File: config.mk
export PLATFORM = ihp-sg13g2
export DESIGN_NAME = binary_game_core_flat
export DESIGN_NICKNAME = d
export VERILOG_FILES = /design/src/rtl/binary_game_core_pkg.sv /design/src/rtl/binary_game_core_if.sv /design/src/rtl/binary_game_core_lfsr16.sv /design/src/rtl/binary_game_core.sv /design/src/flat_wrapper.sv
export SDC_FILE = /design/constraint.sdc
export NUM_CORES = 1
export LEC_CHECK = 0
export ABC_AREA = 1
export ABC_CLOCK_PERIOD_IN_PS = 1700
export BUFFER_PORTS_ARGS = -buffer_cell sg13g2_buf_2
export CORE_MARGIN = 20
export CORE_UTILIZATION = 59
export DETAILED_ROUTE_END_ITERATION = 16
export PLACE_DENSITY_LB_ADDON = 0.12
export SETUP_SLACK_MARGIN = 0.2
export SLEW_MARGIN = 40
export SYNTH_ARGS = -nofsm -noshare
export SYNTH_HDL_FRONTEND = slang
export SYNTH_HIERARCHICAL = 1
export SYNTH_SLANG_ARGS = --single-unit
File: constraint.sdc
create_clock -name clk -period 1.7 [get_ports clk]
set_input_delay 0.34 -clock clk [delete_from_list [all_inputs] [get_ports clk]]
set_output_delay 0.34 -clock clk [all_outputs]
set_load 0.01 [all_outputs]
File: src/rtl/binary_game_core_pkg.sv
// Shared definitions for the binary-number game engine: state encodings,
// LFSR tap mask and the per-level round-time rule.
package binary_game_core_pkg;

  typedef enum logic [1:0] {
    ST_IDLE = 2'b00,
    ST_PLAY = 2'b01,
    ST_WIN  = 2'b10,
    ST_OVER = 2'b11
  } state_t;

  // Fibonacci taps 16,14,13,11 expressed as a mask over bits 15,13,12,10
  localparam logic [15:0] LFSR_TAPS = 16'hB400;

  // Round time for a level: start time minus the per-level step, never below the floor
  function automatic int round_time(input int lvl, input int start_t,
                                    input int step_t, input int min_t);
    int dec;
    dec = lvl * step_t;
    if (dec >= start_t) begin
      return min_t;
    end else if ((start_t - dec) < min_t) begin
      return min_t;
    end else begin
      return start_t - dec;
    end
  endfunction

endpackage

File: src/rtl/binary_game_core_if.sv
// Player/display side of the game engine: button pulses and switches in,
// target, timer, score and event pulses out.
interface binary_game_core_if #(
  parameter int NUM_W  = 4,
  parameter int TIME_W = 5
);
  logic              start;
  logic              guess;
  logic [NUM_W-1:0]  switch;
  logic [NUM_W-1:0]  target;
  logic [TIME_W-1:0] timeleft;
  logic [7:0]        level;
  logic [2:0]        lives;
  logic [1:0]        state;
  logic              hit;
  logic              miss;

  modport master (
    output start, guess, switch,
    input  target, timeleft, level, lives, state, hit, miss
  );

  modport slave (
    input  start, guess, switch,
    output target, timeleft, level, lives, state, hit, miss
  );
endinterface

File: src/rtl/binary_game_core_lfsr16.sv
// Free-running 16-bit Fibonacci LFSR; only the low OUT_W bits are exported.
module binary_game_core_lfsr16
  import binary_game_core_pkg::*;
#(
  parameter logic [15:0] SEED  = 16'hACE1,
  parameter int          OUT_W = 16
) (
  input  logic             clk,
  input  logic             rst,
  output logic [OUT_W-1:0] out
);

  logic [15:0] lfsr_r;

  // Shift one position every clock, feeding back the XOR of the tapped bits
  always_ff @(posedge clk or posedge rst) begin
    if (rst) begin
      lfsr_r <= SEED;
    end else begin
      lfsr_r <= {lfsr_r[14:0], ^(lfsr_r & LFSR_TAPS)};
    end
  end

  assign out = lfsr_r[OUT_W-1:0];

endmodule

File: src/rtl/binary_game_core.sv
// Binary-number game engine: draws targets, runs the per-round countdown,
// judges guesses and tracks level, lives and win/loss.
module binary_game_core
  import binary_game_core_pkg::*;
#(
  parameter int          NUM_W         = 4,
  parameter int          LEVELS        = 8,
  parameter int          LIVES         = 3,
  parameter int          TIME_W        = 5,
  parameter int          START_TIME    = 20,
  parameter int          TIME_STEP     = 2,
  parameter int          MIN_TIME      = 3,
  parameter int          TICKS_PER_SEC = 50000000,
  parameter logic [15:0] SEED          = 16'hACE1
) (
  input logic                clk,
  input logic                rst,
  binary_game_core_if.slave  gif
);

  localparam int PRESC_W = (TICKS_PER_SEC > 1) ? $clog2(TICKS_PER_SEC) : 1;
  localparam logic [TIME_W-1:0] RT_FIRST =
    TIME_W'(round_time(0, START_TIME, TIME_STEP, MIN_TIME));

  state_t              state_r;
  logic [NUM_W-1:0]    target_r;
  logic [TIME_W-1:0]   timeleft_r;
  logic [7:0]          level_r;
  logic [2:0]          lives_r;
  logic                hit_r;
  logic                miss_r;
  logic [PRESC_W-1:0]  presc_r;

  logic [NUM_W-1:0]    draw_s;
  logic                tick_s;
  logic                timeout_s;
  logic [8:0]          level_inc_s;
  logic                win_s;
  logic                last_life_s;
  logic [TIME_W-1:0]   rt_cur_s;
  logic [TIME_W-1:0]   rt_next_s;

  binary_game_core_lfsr16 #(
    .SEED  (SEED),
    .OUT_W (NUM_W)
  ) u_lfsr (
    .clk (clk),
    .rst (rst),
    .out (draw_s)
  );

  assign tick_s      = (state_r == ST_PLAY) && (presc_r == PRESC_W'(TICKS_PER_SEC - 1));
  assign timeout_s   = tick_s && (timeleft_r == TIME_W'(1));
  assign level_inc_s = {1'b0, level_r} + 9'd1;
  assign win_s       = (level_inc_s == 9'(LEVELS));
  assign last_life_s = (lives_r == 3'd1);
  assign rt_cur_s    = TIME_W'(round_time(32'(level_r), START_TIME, TIME_STEP, MIN_TIME));
  assign rt_next_s   = TIME_W'(round_time(32'(level_inc_s), START_TIME, TIME_STEP, MIN_TIME));

  // Game FSM: one event per cycle, guess takes priority over a coincident timeout
  always_ff @(posedge clk or posedge rst) begin
    if (rst) begin
      state_r    <= ST_IDLE;
      target_r   <= {NUM_W{1'b0}};
      timeleft_r <= {TIME_W{1'b0}};
      level_r    <= 8'd0;
      lives_r    <= 3'(LIVES);
      hit_r      <= 1'b0;
      miss_r     <= 1'b0;
      presc_r    <= {PRESC_W{1'b0}};
    end else begin
      hit_r  <= 1'b0;
      miss_r <= 1'b0;
      case (state_r)
        ST_IDLE, ST_WIN, ST_OVER: begin
          if (gif.start) begin
            state_r    <= ST_PLAY;
            level_r    <= 8'd0;
            lives_r    <= 3'(LIVES);
            target_r   <= draw_s;
            timeleft_r <= RT_FIRST;
            presc_r    <= {PRESC_W{1'b0}};
          end
        end
        ST_PLAY: begin
          presc_r <= tick_s ? {PRESC_W{1'b0}} : presc_r + PRESC_W'(1);
          if (gif.guess && (gif.switch == target_r)) begin
            hit_r   <= 1'b1;
            level_r <= level_inc_s[7:0];
            if (win_s) begin
              // timer and target freeze on the final value
              state_r <= ST_WIN;
            end else begin
              target_r   <= draw_s;
              timeleft_r <= rt_next_s;
              presc_r    <= {PRESC_W{1'b0}};
            end
          end else if (gif.guess || timeout_s) begin
            miss_r  <= 1'b1;
            lives_r <= lives_r - 3'd1;
            if (last_life_s) begin
              state_r <= ST_OVER;
            end else begin
              target_r   <= draw_s;
              timeleft_r <= rt_cur_s;
              presc_r    <= {PRESC_W{1'b0}};
            end
          end else if (tick_s) begin
            timeleft_r <= timeleft_r - TIME_W'(1);
          end
        end
        default: begin
          state_r <= ST_IDLE;
        end
      endcase
    end
  end

  assign gif.target   = target_r;
  assign gif.timeleft = timeleft_r;
  assign gif.level    = level_r;
  assign gif.lives    = lives_r;
  assign gif.state    = state_r;
  assign gif.hit      = hit_r;
  assign gif.miss     = miss_r;

endmodule
File: src/flat_wrapper.sv
// flat-port wrapper written by rule: the top's interface ports become plain ports
module binary_game_core_flat import binary_game_core_pkg::*;
#(
  parameter int          NUM_W         = 4,
  parameter int          LEVELS        = 8,
  parameter int          LIVES         = 3,
  parameter int          TIME_W        = 5,
  parameter int          START_TIME    = 20,
  parameter int          TIME_STEP     = 2,
  parameter int          MIN_TIME      = 3,
  parameter int          TICKS_PER_SEC = 50000000,
  parameter logic [15:0] SEED          = 16'hACE1
)
  (clk, rst, gif_start, gif_guess, gif_switch, gif_target, gif_timeleft, gif_level, gif_lives, gif_state, gif_hit, gif_miss);
  binary_game_core_if #(.NUM_W(NUM_W), .TIME_W(TIME_W)) gif_i ();
  input logic clk;
  input logic rst;
  input wire logic [$bits(gif_i.start)-1:0] gif_start;
  input wire logic [$bits(gif_i.guess)-1:0] gif_guess;
  input wire logic [$bits(gif_i.switch)-1:0] gif_switch;
  output wire logic [$bits(gif_i.target)-1:0] gif_target;
  output wire logic [$bits(gif_i.timeleft)-1:0] gif_timeleft;
  output wire logic [$bits(gif_i.level)-1:0] gif_level;
  output wire logic [$bits(gif_i.lives)-1:0] gif_lives;
  output wire logic [$bits(gif_i.state)-1:0] gif_state;
  output wire logic [$bits(gif_i.hit)-1:0] gif_hit;
  output wire logic [$bits(gif_i.miss)-1:0] gif_miss;
  assign gif_i.start = gif_start;
  assign gif_i.guess = gif_guess;
  assign gif_i.switch = gif_switch;
  assign gif_target = gif_i.target;
  assign gif_timeleft = gif_i.timeleft;
  assign gif_level = gif_i.level;
  assign gif_lives = gif_i.lives;
  assign gif_state = gif_i.state;
  assign gif_hit = gif_i.hit;
  assign gif_miss = gif_i.miss;
  binary_game_core #(.NUM_W(NUM_W), .LEVELS(LEVELS), .LIVES(LIVES), .TIME_W(TIME_W), .START_TIME(START_TIME), .TIME_STEP(TIME_STEP), .MIN_TIME(MIN_TIME), .TICKS_PER_SEC(TICKS_PER_SEC), .SEED(SEED)) u_core (.clk(clk), .rst(rst), .gif(gif_i));
endmodule
==> metrics.txt, run 1 <==
# TYPE chip_impl_metric gauge
chip_impl_info{name="critical_path.cell_chain",value="nand2_2 -> nor2_2 -> inv_4 -> nor2_2 -> nand2_2 -> nand2_2 -> and2_2 -> nand2_2 -> a21oi_2 -> nand2_2 -> nor2b_2 -> buf_2 -> nand2_2 -> a21oi_2"} 1
chip_impl_info{name="clock_tree.root_cell",value="buf_4"} 1
chip_impl_metric{name="drt-pass1-iter-count",unit=""} 4
chip_impl_metric{name="power_density",unit="nW/µm²"} 647
chip_impl_info{name="crit_top_cell",value="nand2_2"} 1
chip_impl_metric{name="fin_total_pwr",unit="W"} 0.00473
chip_impl_info{name="r2r_startpoint",value="u_core/gif.level[1]"} 1
chip_impl_metric{name="start_util",unit=""} 0.612
chip_impl_metric{name="route.vias.total",unit=""} 2940
chip_impl_metric{name="worstPathArrival",unit="ns"} 1.65
chip_impl_metric{name="endpoints_failing_setup",unit=""} 0
chip_impl_info{name="dominantRegCellSynth",value="dfrbpq_1"} 1
chip_impl_metric{name="ys_seq_area_frac",unit=""} 0.534
chip_impl_metric{name="number_of_cts_inserted_buffers",unit=""} 17
chip_impl_info{name="setup.worst_path.start_class",value="register"} 1
chip_impl_metric{name="drt-vias-per-instance",unit=""} 5.72
chip_impl_metric{name="fanout_violations",unit=""} 1
chip_impl_info{name="cp_slowest_cell",value="dfrbpq_2"} 1
chip_impl_info{name="hold_path_class",value="reg2reg"} 1
chip_impl_metric{name="insertion_delay",unit="ns"} 0.33
chip_impl_metric{name="antenna_cells",unit=""} 0
chip_impl_metric{name="min_delay_path_depth",unit=""} 0
chip_impl_info{name="min-delay-start",value="u_core/u_lfsr/lfsr_r[5]"} 1
chip_impl_metric{name="clock-skew-final",unit="ns"} 0.00305
chip_impl_metric{name="synth_cell_type_count",unit=""} 27
chip_impl_info{name="tritoncts",value="built"} 1
chip_impl_metric{name="post_synthesis_cell_area",unit="µm²"} 6060
chip_impl_metric{name="largest_fanout_of_any_net_on_the_critical_path",unit=""} 5
chip_impl_metric{name="worst_slew_pin_slew",unit="ns"} 0.269
chip_impl_metric{name="yosys_reg_bits",unit=""} 66
chip_impl_info{name="cp_top_family",value="simple AND/OR/NAND/NOR gates"} 1
chip_impl_metric{name="design.portCount",unit=""} 32
chip_impl_metric{name="cap_viol_max_count",unit=""} 0
chip_impl_metric{name="dp_hpwl",unit="mm"} 7.77
chip_impl_metric{name="final_sum_of_negative_setup_slack",unit="ns"} 0
chip_impl_metric{name="synth.yosys.warnings",unit=""} 5
chip_impl_metric{name="grt_max_degree",unit=""} 17
chip_impl_metric{name="grt_first_pass_wirelength",unit="mm"} 16.5
chip_impl_metric{name="cts.sink_count",unit=""} 66
chip_impl_metric{name="gr-total-overflow",unit=""} 0
chip_impl_metric{name="core_area",unit="µm²"} 9910
chip_impl_info{name="terminus_of_the_critical_flop_to_flop_path",value="u_core/presc_r[23]"} 1
chip_impl_metric{name="gpl.final_weighted_congestion",unit=""} 0.501
chip_impl_metric{name="path_buf_inv",unit=""} 2
chip_impl_metric{name="static-leakage-power",unit="nW"} 205
chip_impl_info{name="top_signal_layer_used",value="Metal4"} 1
chip_impl_metric{name="die_area",unit="µm²"} 20000
chip_impl_metric{name="cts_max_path_buffers",unit=""} 2
chip_impl_metric{name="floorplan.die.height",unit="µm"} 141
chip_impl_metric{name="wirelength",unit="mm"} 10.9
chip_impl_metric{name="fmaxAchievable",unit="GHz"} 0.696
chip_impl_metric{name="grtUsageTotal",unit=""} 0.0736
chip_impl_metric{name="finalCritPeriodShare",unit=""} 0.845
chip_impl_metric{name="max-vdd-ir-drop",unit="mV"} 7.51
chip_impl_metric{name="first_iter_violations",unit=""} 219
chip_impl_metric{name="final-hold-violation-count",unit=""} 0
chip_impl_info{name="outcome",value="finished with violations"} 1
chip_impl_info{name="end_kind",value="register"} 1
chip_impl_metric{name="remaining_drc_errors",unit=""} 0
chip_impl_metric{name="wl_per_cell",unit="µm"} 21.1
chip_impl_metric{name="metal3_length",unit="mm"} 4.71
chip_impl_metric{name="number_of_antenna_violations_at_the_first_check_in_global_routing",unit=""} 0
chip_impl_metric{name="syn_nets",unit=""} 414
chip_impl_info{name="grt_setup_unrepaired",value="true"} 1
chip_impl_metric{name="wirelength_metal2",unit="mm"} 5.82
chip_impl_metric{name="slew_headroom",unit=""} 0.893
chip_impl_metric{name="detailed_routed_wire_length_on_metal4",unit="µm"} 325
chip_impl_metric{name="synthesis.instances",unit=""} 406
chip_impl_metric{name="critical_path.max_stage_delay",unit="ns"} 0.19
chip_impl_metric{name="cts.reportedPaths.clkPinSlew",unit="ns"} 0.03
chip_impl_metric{name="count_of_cells_along_the_worst_register_to_register_path",unit=""} 14
chip_impl_metric{name="crit_required",unit="ns"} 1.91
chip_impl_metric{name="placement.io_buffers",unit=""} 31
chip_impl_metric{name="timing.final.max_slew_violations",unit=""} 0
chip_impl_info{name="min_to",value="u_core/u_lfsr/lfsr_r[6]"} 1
chip_impl_metric{name="nets",unit=""} 510
chip_impl_info{name="worst-setup-path-type",value="reg2reg"} 1
chip_impl_metric{name="ctsHtreeMaxLevel",unit=""} 4
chip_impl_metric{name="synth.avg_cell_area",unit="µm²"} 14.9
chip_impl_metric{name="rows",unit=""} 26
chip_impl_metric{name="ant_nets",unit=""} 0
chip_impl_metric{name="layout-area-overhead-vs-synth",unit="%"} 20.7
chip_impl_metric{name="reg2reg_setup_slack",unit="ns"} 0.26
chip_impl_metric{name="holdBufCountCts",unit=""} 0
chip_impl_metric{name="min_period",unit="ns"} 1.44
chip_impl_metric{name="drive_above_1_share",unit=""} 0.233
chip_impl_metric{name="tap_cells",unit=""} 0
chip_impl_info{name="failed_checks",value="fanout limit"} 1
chip_impl_metric{name="first_global_vias",unit=""} 2842
chip_impl_metric{name="die_width",unit="µm"} 141
==> synth_stat cells, drive strengths merged, types with 3 or more instances <==
| library cell | count | area, µm² |
|---|---|---|
| a21oi | 17 | 154 |
| a22oi | 3 | 32.5 |
| and2 | 3 | 27.2 |
| buf | 6 | 61.7 |
| dfrbpq | 66 | 3230 |
| inv | 60 | 332 |
| nand2 | 84 | 628 |
| nand3 | 19 | 172 |
| nand3b | 3 | 38.1 |
| nand4 | 7 | 76.2 |
| nor2 | 55 | 439 |
| nor2b | 10 | 94.3 |
| nor3 | 22 | 214 |
| nor4 | 3 | 32.7 |
| o21ai | 29 | 263 |
| xnor2 | 7 | 102 |
| xor2 | 7 | 102 |
==> worst max-delay path by stage <==
| stage | slack (ns) | depth (start not counted) | start | endpoint |
|---|---|---|---|---|
| 5_1_grt | 0.16 | 14 | u_core/gif.level[1] | u_core/presc_r[23] |
| 3_5_place_dp | 0.08 | 12 | gif_switch[0] | u_core/gif.timeleft[1] |
| 3_3_place_gp | 0.11 | 13 | u_core/gif.level[2] | u_core/presc_r[7] |
| 2_1_floorplan | 0.28 | 1 | rst | u_core/gif.hit |
| 4_1_cts | 0.20 | 13 | u_core/presc_r[1] | u_core/gif.timeleft[3] |
| 6_report | 0.26 | 14 | u_core/gif.level[1] | u_core/presc_r[23] |
==> flip-flops by register name, indices dropped and copies added, names as in the netlist <==
| signal | count |
|---|---|
| u_core/presc_r | 26 |
| u_core/gif.state | 2 |
| u_core/gif.miss | 1 |
| u_core/u_lfsr/lfsr_r | 16 |
| u_core/gif.level | 8 |
| u_core/gif.timeleft | 5 |
| u_core/gif.lives | 3 |
| u_core/gif.hit | 1 |
| u_core/gif.target | 4 |
==> per-stage QoR <==
| step | setup slack (ns) | util | hold WS, ns | instances | cell area (µm²) |
|---|---|---|---|---|---|
| floorplan | 0.278 | - | 0.184 | 406 | 6060 |
| global placement | 0.107 | 0.652 | 0.184 | 455 | 6460 |
| detailed placement | 0.0825 | 0.652 | 0.186 | 455 | 6460 |
| CTS | 0.198 | 0.704 | 0.198 | 490 | 6980 |
| global route | 0.163 | 0.738 | 0.199 | 514 | 7310 |
| finish | 0.263 | 0.738 | 0.198 | 514 | 7310 |
==> routing by layer <==
metal,GRT usage,up-vias
Metal5,0,-
Metal2,0.183,1316
Metal4,0,0
Metal3,0.120,71
Metal1,-,1553
==> cell usage in the layout (no fill, tap or decap), drive strengths merged <==
cell type  count
and3           1
buf          100
nor2b         10
xor2           7
nand2         84
nor3          22
nor4           3
xnor2          7
a21o           2
nand3b         3
and2           3
a21oi         17
nand4          7
a22oi          3
nand2b         2
nor2          55
nand3         19
o21ai         29
dfrbpq        66
inv           74
==> cell families after synthesis <==
kind of cell           share of synthesized area
AO/OA/AOI/OAI                             0.0784
XOR/XNOR                                  0.0335
buffers and inverters                     0.0650
flip-flops                                 0.534
AND/OR/NAND/NOR                            0.289
==> what timing repair did <==
| item | 4_1_cts | 5_1_grt |
|---|---|---|
| gates resized for setup | 7 | 43 |
| pin swaps | 2 | 23 |
| setup buffers | 4 | 24 |
| endpoints found under the setup margin | 23 | 38 |
==> cell type report <==
type / count / area [µm²]
flip-flops and latches: 66 / 3250
fillers: 456 / 2590
multi-input cells: 274 / 2560
repair buffers: 83 / 695
clock buffers: 17 / 392
inverters: 60 / 339
clock inverters: 14 / 76.2
==> power breakdown <==
part | switching [W] | internal (W)
Sequential | 0.000106 | 0.00235
Combinational | 0.000664 | 0.000424
Clock | 0.000457 | 0.000733
Total | 0.00123 | 0.00351
No activity file was read; power rests on OpenSTA's default activity.
==> run 2, diff against run 1 <==
- ABC_CLOCK_PERIOD_IN_PS: 1700 -> 1450
- clock period: 1.7 -> 1.45 ns (I/O delays scaled with it)
==> metrics.txt, run 2 (synthesis results as in run 1) <==
# TYPE chip_impl_metric gauge
chip_impl_info{name="outcome",value="finished with violations"} 1
chip_impl_info{name="failed_checks",value="fanout limit"} 1
chip_impl_metric{name="largest_reg_flops",unit=""} 26
chip_impl_info{name="worst-setup-path-type",value="reg2reg"} 1
chip_impl_metric{name="first_iter_violations",unit=""} 250
chip_impl_metric{name="placement.io_buffers",unit=""} 31
chip_impl_metric{name="nets",unit=""} 555
chip_impl_metric{name="cts.reportedPaths.clkPinSlew",unit="ns"} 0.03
chip_impl_info{name="min_to",value="u_core/u_lfsr/lfsr_r[9]"} 1
chip_impl_metric{name="fmaxAchievable",unit="GHz"} 0.699
chip_impl_metric{name="clock-skew-final",unit="ns"} 0.00377
chip_impl_info{name="tritoncts",value="built"} 1
chip_impl_metric{name="die_area",unit="µm²"} 20000
chip_impl_metric{name="reg2reg_setup_slack",unit="ns"} 0.02
chip_impl_info{name="hold_path_class",value="reg2reg"} 1
chip_impl_metric{name="ctsHtreeMaxLevel",unit=""} 4
chip_impl_metric{name="drt-pass1-iter-count",unit=""} 4
chip_impl_metric{name="die_width",unit="µm"} 141
chip_impl_metric{name="count_of_cells_along_the_worst_register_to_register_path",unit=""} 14
chip_impl_info{name="grt.busiest_layer",value="Metal2"} 1
chip_impl_metric{name="insertion_delay",unit="ns"} 0.33
chip_impl_metric{name="rows",unit=""} 26
chip_impl_metric{name="ant_nets",unit=""} 0
chip_impl_metric{name="timing.final.max_slew_violations",unit=""} 0
chip_impl_metric{name="design.portCount",unit=""} 32
chip_impl_info{name="clock_tree.root_cell",value="buf_4"} 1
chip_impl_metric{name="min_delay_path_depth",unit=""} 0
chip_impl_metric{name="cts_max_path_buffers",unit=""} 2
chip_impl_metric{name="gpl.final_weighted_congestion",unit=""} 0.515
chip_impl_metric{name="start_util",unit=""} 0.612
chip_impl_metric{name="fillers",unit=""} 356
chip_impl_metric{name="worstPathArrival",unit="ns"} 1.63
chip_impl_metric{name="finalCritPeriodShare",unit=""} 0.987
chip_impl_metric{name="grtUsagemetal4",unit=""} 0.00214
chip_impl_metric{name="drive_above_1_share",unit=""} 0.324
chip_impl_metric{name="power_density",unit="nW/µm²"} 760
chip_impl_metric{name="numPlacedInstances",unit=""} 476
chip_impl_metric{name="fanout_violations",unit=""} 1
chip_impl_info{name="grt_setup_unrepaired",value="true"} 1
chip_impl_metric{name="tap_cells",unit=""} 0
chip_impl_metric{name="wl_per_cell",unit="µm"} 21.7
chip_impl_metric{name="static-leakage-power",unit="nW"} 185
chip_impl_metric{name="crit_required",unit="ns"} 1.65
chip_impl_metric{name="post-route-worst-setup-slack",unit="ns"} 0.0193
chip_impl_metric{name="worst_slew_pin_slew",unit="ns"} 0.241
chip_impl_info{name="layout_common_cells",value="buf_1, inv_1, nand2_1"} 1
chip_impl_metric{name="globalRoutemetal3Util",unit=""} 0.128
chip_impl_metric{name="min_period",unit="ns"} 1.43
chip_impl_metric{name="antenna_cells",unit=""} 0
chip_impl_metric{name="number_of_cts_inserted_buffers",unit=""} 17
chip_impl_metric{name="endpoints_failing_setup",unit=""} 0
chip_impl_metric{name="max-vdd-ir-drop",unit="mV"} 18.7
chip_impl_info{name="r2r_startpoint",value="u_core/gif.level[2]"} 1
chip_impl_metric{name="largest_fanout_of_any_net_on_the_critical_path",unit=""} 6
chip_impl_metric{name="drt-vias-per-instance",unit=""} 5.81
chip_impl_info{name="top_register_by_number_of_flip_flops",value="u_core/presc_r"} 1
chip_impl_metric{name="cap_viol_max_count",unit=""} 0
chip_impl_metric{name="core_area",unit="µm²"} 9910
chip_impl_metric{name="final-hold-violation-count",unit=""} 0
chip_impl_metric{name="first_global_vias",unit=""} 3175
chip_impl_metric{name="route.vias.total",unit=""} 3245
chip_impl_metric{name="remaining_drc_errors",unit=""} 0
chip_impl_info{name="min-delay-start",value="u_core/u_lfsr/lfsr_r[8]"} 1
chip_impl_metric{name="dp_hpwl",unit="mm"} 7.97
chip_impl_metric{name="wirelength",unit="mm"} 12.2
chip_impl_metric{name="number_of_antenna_violations_at_the_first_check_in_global_routing",unit=""} 0
chip_impl_metric{name="gr-total-overflow",unit=""} 0
chip_impl_metric{name="grt_max_degree",unit=""} 17
chip_impl_metric{name="final_sum_of_negative_setup_slack",unit="ns"} 0
chip_impl_info{name="terminus_of_the_critical_flop_to_flop_path",value="u_core/gif.target[1]"} 1
chip_impl_metric{name="layout-area-overhead-vs-synth",unit="%"} 33.0
chip_impl_metric{name="slew_headroom",unit=""} 0.904
chip_impl_metric{name="layout.cells.non_filler",unit=""} 559
chip_impl_metric{name="cts.sink_count",unit=""} 66
chip_impl_metric{name="gr-usage-metal2",unit=""} 0.209
chip_impl_info{name="layout.cells.most_common",value="buf_1"} 1
chip_impl_metric{name="preCtsSetupSlack",unit="ns"} -0.0399
chip_impl_metric{name="grt_first_pass_wirelength",unit="mm"} 18.7
chip_impl_info{name="end_kind",value="register"} 1
chip_impl_metric{name="grtUsageTotal",unit=""} 0.0822
chip_impl_metric{name="floorplan.die.height",unit="µm"} 141
chip_impl_info{name="setup.worst_path.start_class",value="register"} 1
-- run 2: cell types whose count changed in the layout (fill, tap and decap cells not counted), moves of 9 or more --
cell / before / now
nand2_2: 18 / 31
buf_8: 17 / 27
buf_1: 43 / 74
nor3_1: 16 / 7
nor3_2: 6 / 15
nand2_1: 66 / 53
-- run 2: critical path: stages, from the launching register on --
cell and delay (ns):
dfrbpq_2 0.19, nand2_2 0.06, nor2_2 0.10, inv_4 0.04, nor2_2 0.08, nand3b_1 0.11
and2_2 0.13, nand2_2 0.05, nand2_2 0.05, nand2_2 0.03, nor2_2 0.05, nor2_2 0.17
buf_2 0.15, nand2_2 0.05, o21ai_1 0.04
-- run 2: how the worst max path moves through the flow --
stage,start,to,slack [ns]
2_1_floorplan,u_core/gif.level[1],u_core/presc_r[6],0.09
3_3_place_gp,gif_switch[0],u_core/gif.timeleft[4],0.002
3_5_place_dp,gif_switch[0],u_core/presc_r[7],-0.04
4_1_cts,u_core/gif.level[1],u_core/gif.target[3],0.10
5_1_grt,u_core/gif.level[2],u_core/gif.target[3],-0.10
6_report,u_core/gif.level[2],u_core/gif.target[1],0.02
-- run 2: final cells by class --
type	instances	area, µm²	area share
Clock inverter	14	76.2	0.00946
Timing Repair Buffer	128	1230	0.152
Sequential cell	66	3270	0.405
Multi-Input combinational cell	274	2730	0.339
Clock buffer	17	392	0.0486
Inverter	60	367	0.0455
-- run 2: stage by stage --
step            util  total power (W)  area, µm²  hold WS (ns)
2_1_floorplan      -          0.00365       6130         0.184
3_3_place_gp   0.676          0.00406       6690         0.185
3_5_place_dp   0.676          0.00410       6690         0.189
4_1_cts        0.767          0.00569       7600         0.197
5_1_grt        0.814          0.00638       8060         0.204
6_report       0.814          0.00613       8060         0.196
-- run 2: metal layers --
metal   routed length (µm)  part of all wire
Metal2                6600              0.54
Metal5                  12           0.00099
Metal4                 450             0.037
Metal3                5090              0.42
-- run 2: timing repair --
item | 4_1_cts | 5_1_grt
setup buffers | 35 | 17
setup endpoints to repair | 43 | 49
pin swaps | 30 | 25
hold buffers | 0 | 0
gates resized for setup | 39 | 59
-- run 2: power breakdown --
group	switching [W]	total, W	internal (W)
registers	0.000136	0.00289	0.00276
logic	0.000966	0.00183	0.000866
clock network	0.000544	0.00140	0.000859
==> run 3, diff against run 2 <==
- BUFFER_PORTS_ARGS: -buffer_cell sg13g2_buf_2 -> -buffer_cell sg13g2_buf_4
==> metrics.txt, run 3 (synthesis results as in run 1) <==
# TYPE chip_impl_metric gauge
chip_impl_metric{name="final_sum_of_negative_setup_slack",unit="ns"} -0.193
chip_impl_metric{name="remaining_drc_errors",unit=""} 0
chip_impl_metric{name="crit_required",unit="ns"} 1.67
chip_impl_info{name="worst-setup-path-type",value="reg2reg"} 1
chip_impl_metric{name="cap_viol_max_count",unit=""} 0
chip_impl_metric{name="gr-total-overflow",unit=""} 0
chip_impl_metric{name="drt-vias-per-instance",unit=""} 6.04
chip_impl_metric{name="critical_path.max_stage_delay",unit="ns"} 0.19
chip_impl_metric{name="fin_worst_hold_slack",unit="ns"} 0.198
chip_impl_metric{name="post-route-worst-setup-slack",unit="ns"} -0.0266
chip_impl_info{name="critical_path.cell_chain",value="nand2_2 -> buf_1 -> buf_2 -> buf_1 -> buf_1 -> buf_1 -> buf_1 -> buf_1 -> buf_1 -> buf_1 -> buf_1 -> buf_1 -> buf_1 -> buf_1 -> nand4_1 -> nand3_1 -> nand2_1 -> nand2_1"} 1
chip_impl_metric{name="die_width",unit="µm"} 141
chip_impl_metric{name="fin_total_pwr",unit="W"} 0.00610
chip_impl_info{name="tritoncts",value="built"} 1
chip_impl_metric{name="multi_input_comb_area",unit="µm²"} 2770
chip_impl_metric{name="final-hold-violation-count",unit=""} 0
chip_impl_metric{name="drt-pass1-iter-count",unit=""} 5
chip_impl_metric{name="largest_reg_flops",unit=""} 26
chip_impl_metric{name="fmaxAchievable",unit="GHz"} 0.677
chip_impl_metric{name="power_density",unit="nW/µm²"} 717
chip_impl_info{name="crit_top_cell",value="buf_1"} 1
chip_impl_metric{name="tap_cells",unit=""} 0
chip_impl_info{name="top_register_by_number_of_flip_flops",value="u_core/presc_r"} 1
chip_impl_metric{name="worst_slew_pin_slew",unit="ns"} 0.250
chip_impl_metric{name="cts.sink_count",unit=""} 66
chip_impl_metric{name="ant_nets",unit=""} 0
chip_impl_metric{name="floorplan.die.height",unit="µm"} 141
chip_impl_metric{name="grt_first_pass_wirelength",unit="mm"} 20.8
chip_impl_info{name="setup.worst_path.start_class",value="register"} 1
chip_impl_metric{name="seq_area",unit="µm²"} 3270
chip_impl_metric{name="first_iter_violations",unit=""} 305
chip_impl_info{name="cp_top_family",value="buffers and inverters"} 1
chip_impl_metric{name="numPlacedInstances",unit=""} 476
chip_impl_metric{name="fillers",unit=""} 303
chip_impl_info{name="failed_checks",value="fanout limit, setup timing"} 1
chip_impl_metric{name="min_period",unit="ns"} 1.48
chip_impl_metric{name="preCtsSetupSlack",unit="ns"} -0.0647
chip_impl_metric{name="static-leakage-power",unit="nW"} 167
chip_impl_metric{name="timing.final.max_slew_violations",unit=""} 0
chip_impl_metric{name="grtUsageTotal",unit=""} 0.0921
chip_impl_metric{name="cts.reportedPaths.clkPinSlew",unit="ns"} 0.04
chip_impl_metric{name="first_global_vias",unit=""} 3377
chip_impl_info{name="layout_common_cells",value="buf_1, inv_1, nand2_1, dfrbpq_1, nand2_2"} 1
chip_impl_info{name="grt_setup_unrepaired",value="true"} 1
chip_impl_metric{name="path_buf_inv",unit=""} 13
chip_impl_metric{name="grt_max_degree",unit=""} 17
chip_impl_metric{name="max-vdd-ir-drop",unit="mV"} 11.4
chip_impl_info{name="end_kind",value="register"} 1
chip_impl_metric{name="fanout_violations",unit=""} 1
chip_impl_metric{name="number_of_cts_inserted_buffers",unit=""} 17
chip_impl_metric{name="worstPathArrival",unit="ns"} 1.69
chip_impl_metric{name="layout-area-overhead-vs-synth",unit="%"} 40.5
chip_impl_metric{name="layout.cells.non_filler",unit=""} 598
chip_impl_metric{name="finalCritPeriodShare",unit=""} 1.02
chip_impl_metric{name="wl_per_cell",unit="µm"} 23.5
chip_impl_metric{name="dp_hpwl",unit="mm"} 8.55
chip_impl_metric{name="design.portCount",unit=""} 32
chip_impl_metric{name="start_util",unit=""} 0.612
chip_impl_metric{name="route.vias.total",unit=""} 3614
chip_impl_metric{name="ctsHtreeMaxLevel",unit=""} 4
chip_impl_metric{name="largest_fanout_of_any_net_on_the_critical_path",unit=""} 2
chip_impl_metric{name="drive_above_1_share",unit=""} 0.339
chip_impl_metric{name="endpoints_failing_setup",unit=""} 10
chip_impl_metric{name="die_area",unit="µm²"} 20000
chip_impl_metric{name="wirelength",unit="mm"} 14.1
chip_impl_info{name="outcome",value="finished with violations"} 1
chip_impl_metric{name="antenna_cells",unit=""} 0
chip_impl_info{name="hold_path_class",value="reg2reg"} 1
chip_impl_metric{name="number_of_antenna_violations_at_the_first_check_in_global_routing",unit=""} 0
chip_impl_metric{name="nets",unit=""} 594
chip_impl_info{name="clock_tree.root_cell",value="buf_4"} 1
chip_impl_metric{name="rows",unit=""} 26
chip_impl_metric{name="cts_max_path_buffers",unit=""} 2
chip_impl_metric{name="core_area",unit="µm²"} 9910
chip_impl_info{name="cp_slowest_cell",value="dfrbpq_2"} 1
chip_impl_metric{name="insertion_delay",unit="ns"} 0.34
chip_impl_metric{name="clock-skew-final",unit="ns"} 0.00529
chip_impl_metric{name="slew_headroom",unit=""} 0.900
chip_impl_metric{name="gpl.final_weighted_congestion",unit=""} 0.517
chip_impl_metric{name="placement.io_buffers",unit=""} 31
chip_impl_info{name="layout.cells.most_common",value="buf_1"} 1
==> run 3: per-layer routing <==
metal | vias up | routed length (µm) | GRT usage
Metal1 | 1722 | - | -
Metal2 | 1664 | 7130 | 0.238
Metal3 | 226 | 5780 | 0.139
Metal4 | 2 | 1150 | 0.00475
Metal5 | - | 20 | 0
==> run 3: worst paths after layout <==
path / slack, ns / from / endpoint / cells past startpoint
hold reg to reg: 0.20 / u_core/u_lfsr/lfsr_r[5] / u_core/u_lfsr/lfsr_r[6] / 0
setup reg to reg: -0.03 / u_core/gif.level[2] / u_core/gif.timeleft[3] / 18
min in group asynchronous: 0.22 / rst / u_core/presc_r[24] / 2
setup / recovery: -0.03 / u_core/gif.level[2] / u_core/gif.timeleft[3] / 18
max in group asynchronous: 0.77 / rst / u_core/gif.hit / 4
hold / removal: 0.20 / u_core/u_lfsr/lfsr_r[5] / u_core/u_lfsr/lfsr_r[6] / 0
==> run 3: through the flow <==
step | utilization | instance area [µm²]
floorplan | - | 6130
global placement | 0.692 | 6850
global route | 0.859 | 8510
detailed placement | 0.692 | 6850
CTS | 0.820 | 8130
finish | 0.859 | 8510
==> run 3: layout make-up <==
| type | count | area share |
|---|---|---|
| sequential | 66 | 0.384 |
| multi-input combinational | 274 | 0.326 |
| timing repair buffer | 167 | 0.194 |
| clock buffer | 17 | 0.0461 |
| inverter | 60 | 0.0412 |
| clock inverter | 14 | 0.00896 |
==> run 3: what timing repair did <==
| action | in CTS | in global routing |
|---|---|---|
| resized for setup | 60 | 57 |
| hold buffers | 0 | 0 |
| setup buffers | 71 | 20 |
| setup endpoints to repair | 46 | 49 |
| pin swaps | 30 | 25 |
| cloned | 0 | 0 |
| hold endpoints to repair | 0 | 0 |
==> run 3: report_power, final <==
group	total [W]	internal [W]	switching, W
clock network	0.00140	0.000860	0.000536
registers	0.00291	0.00276	0.000142
logic	0.00180	0.000804	0.000994
total	0.00610	0.00443	0.00167
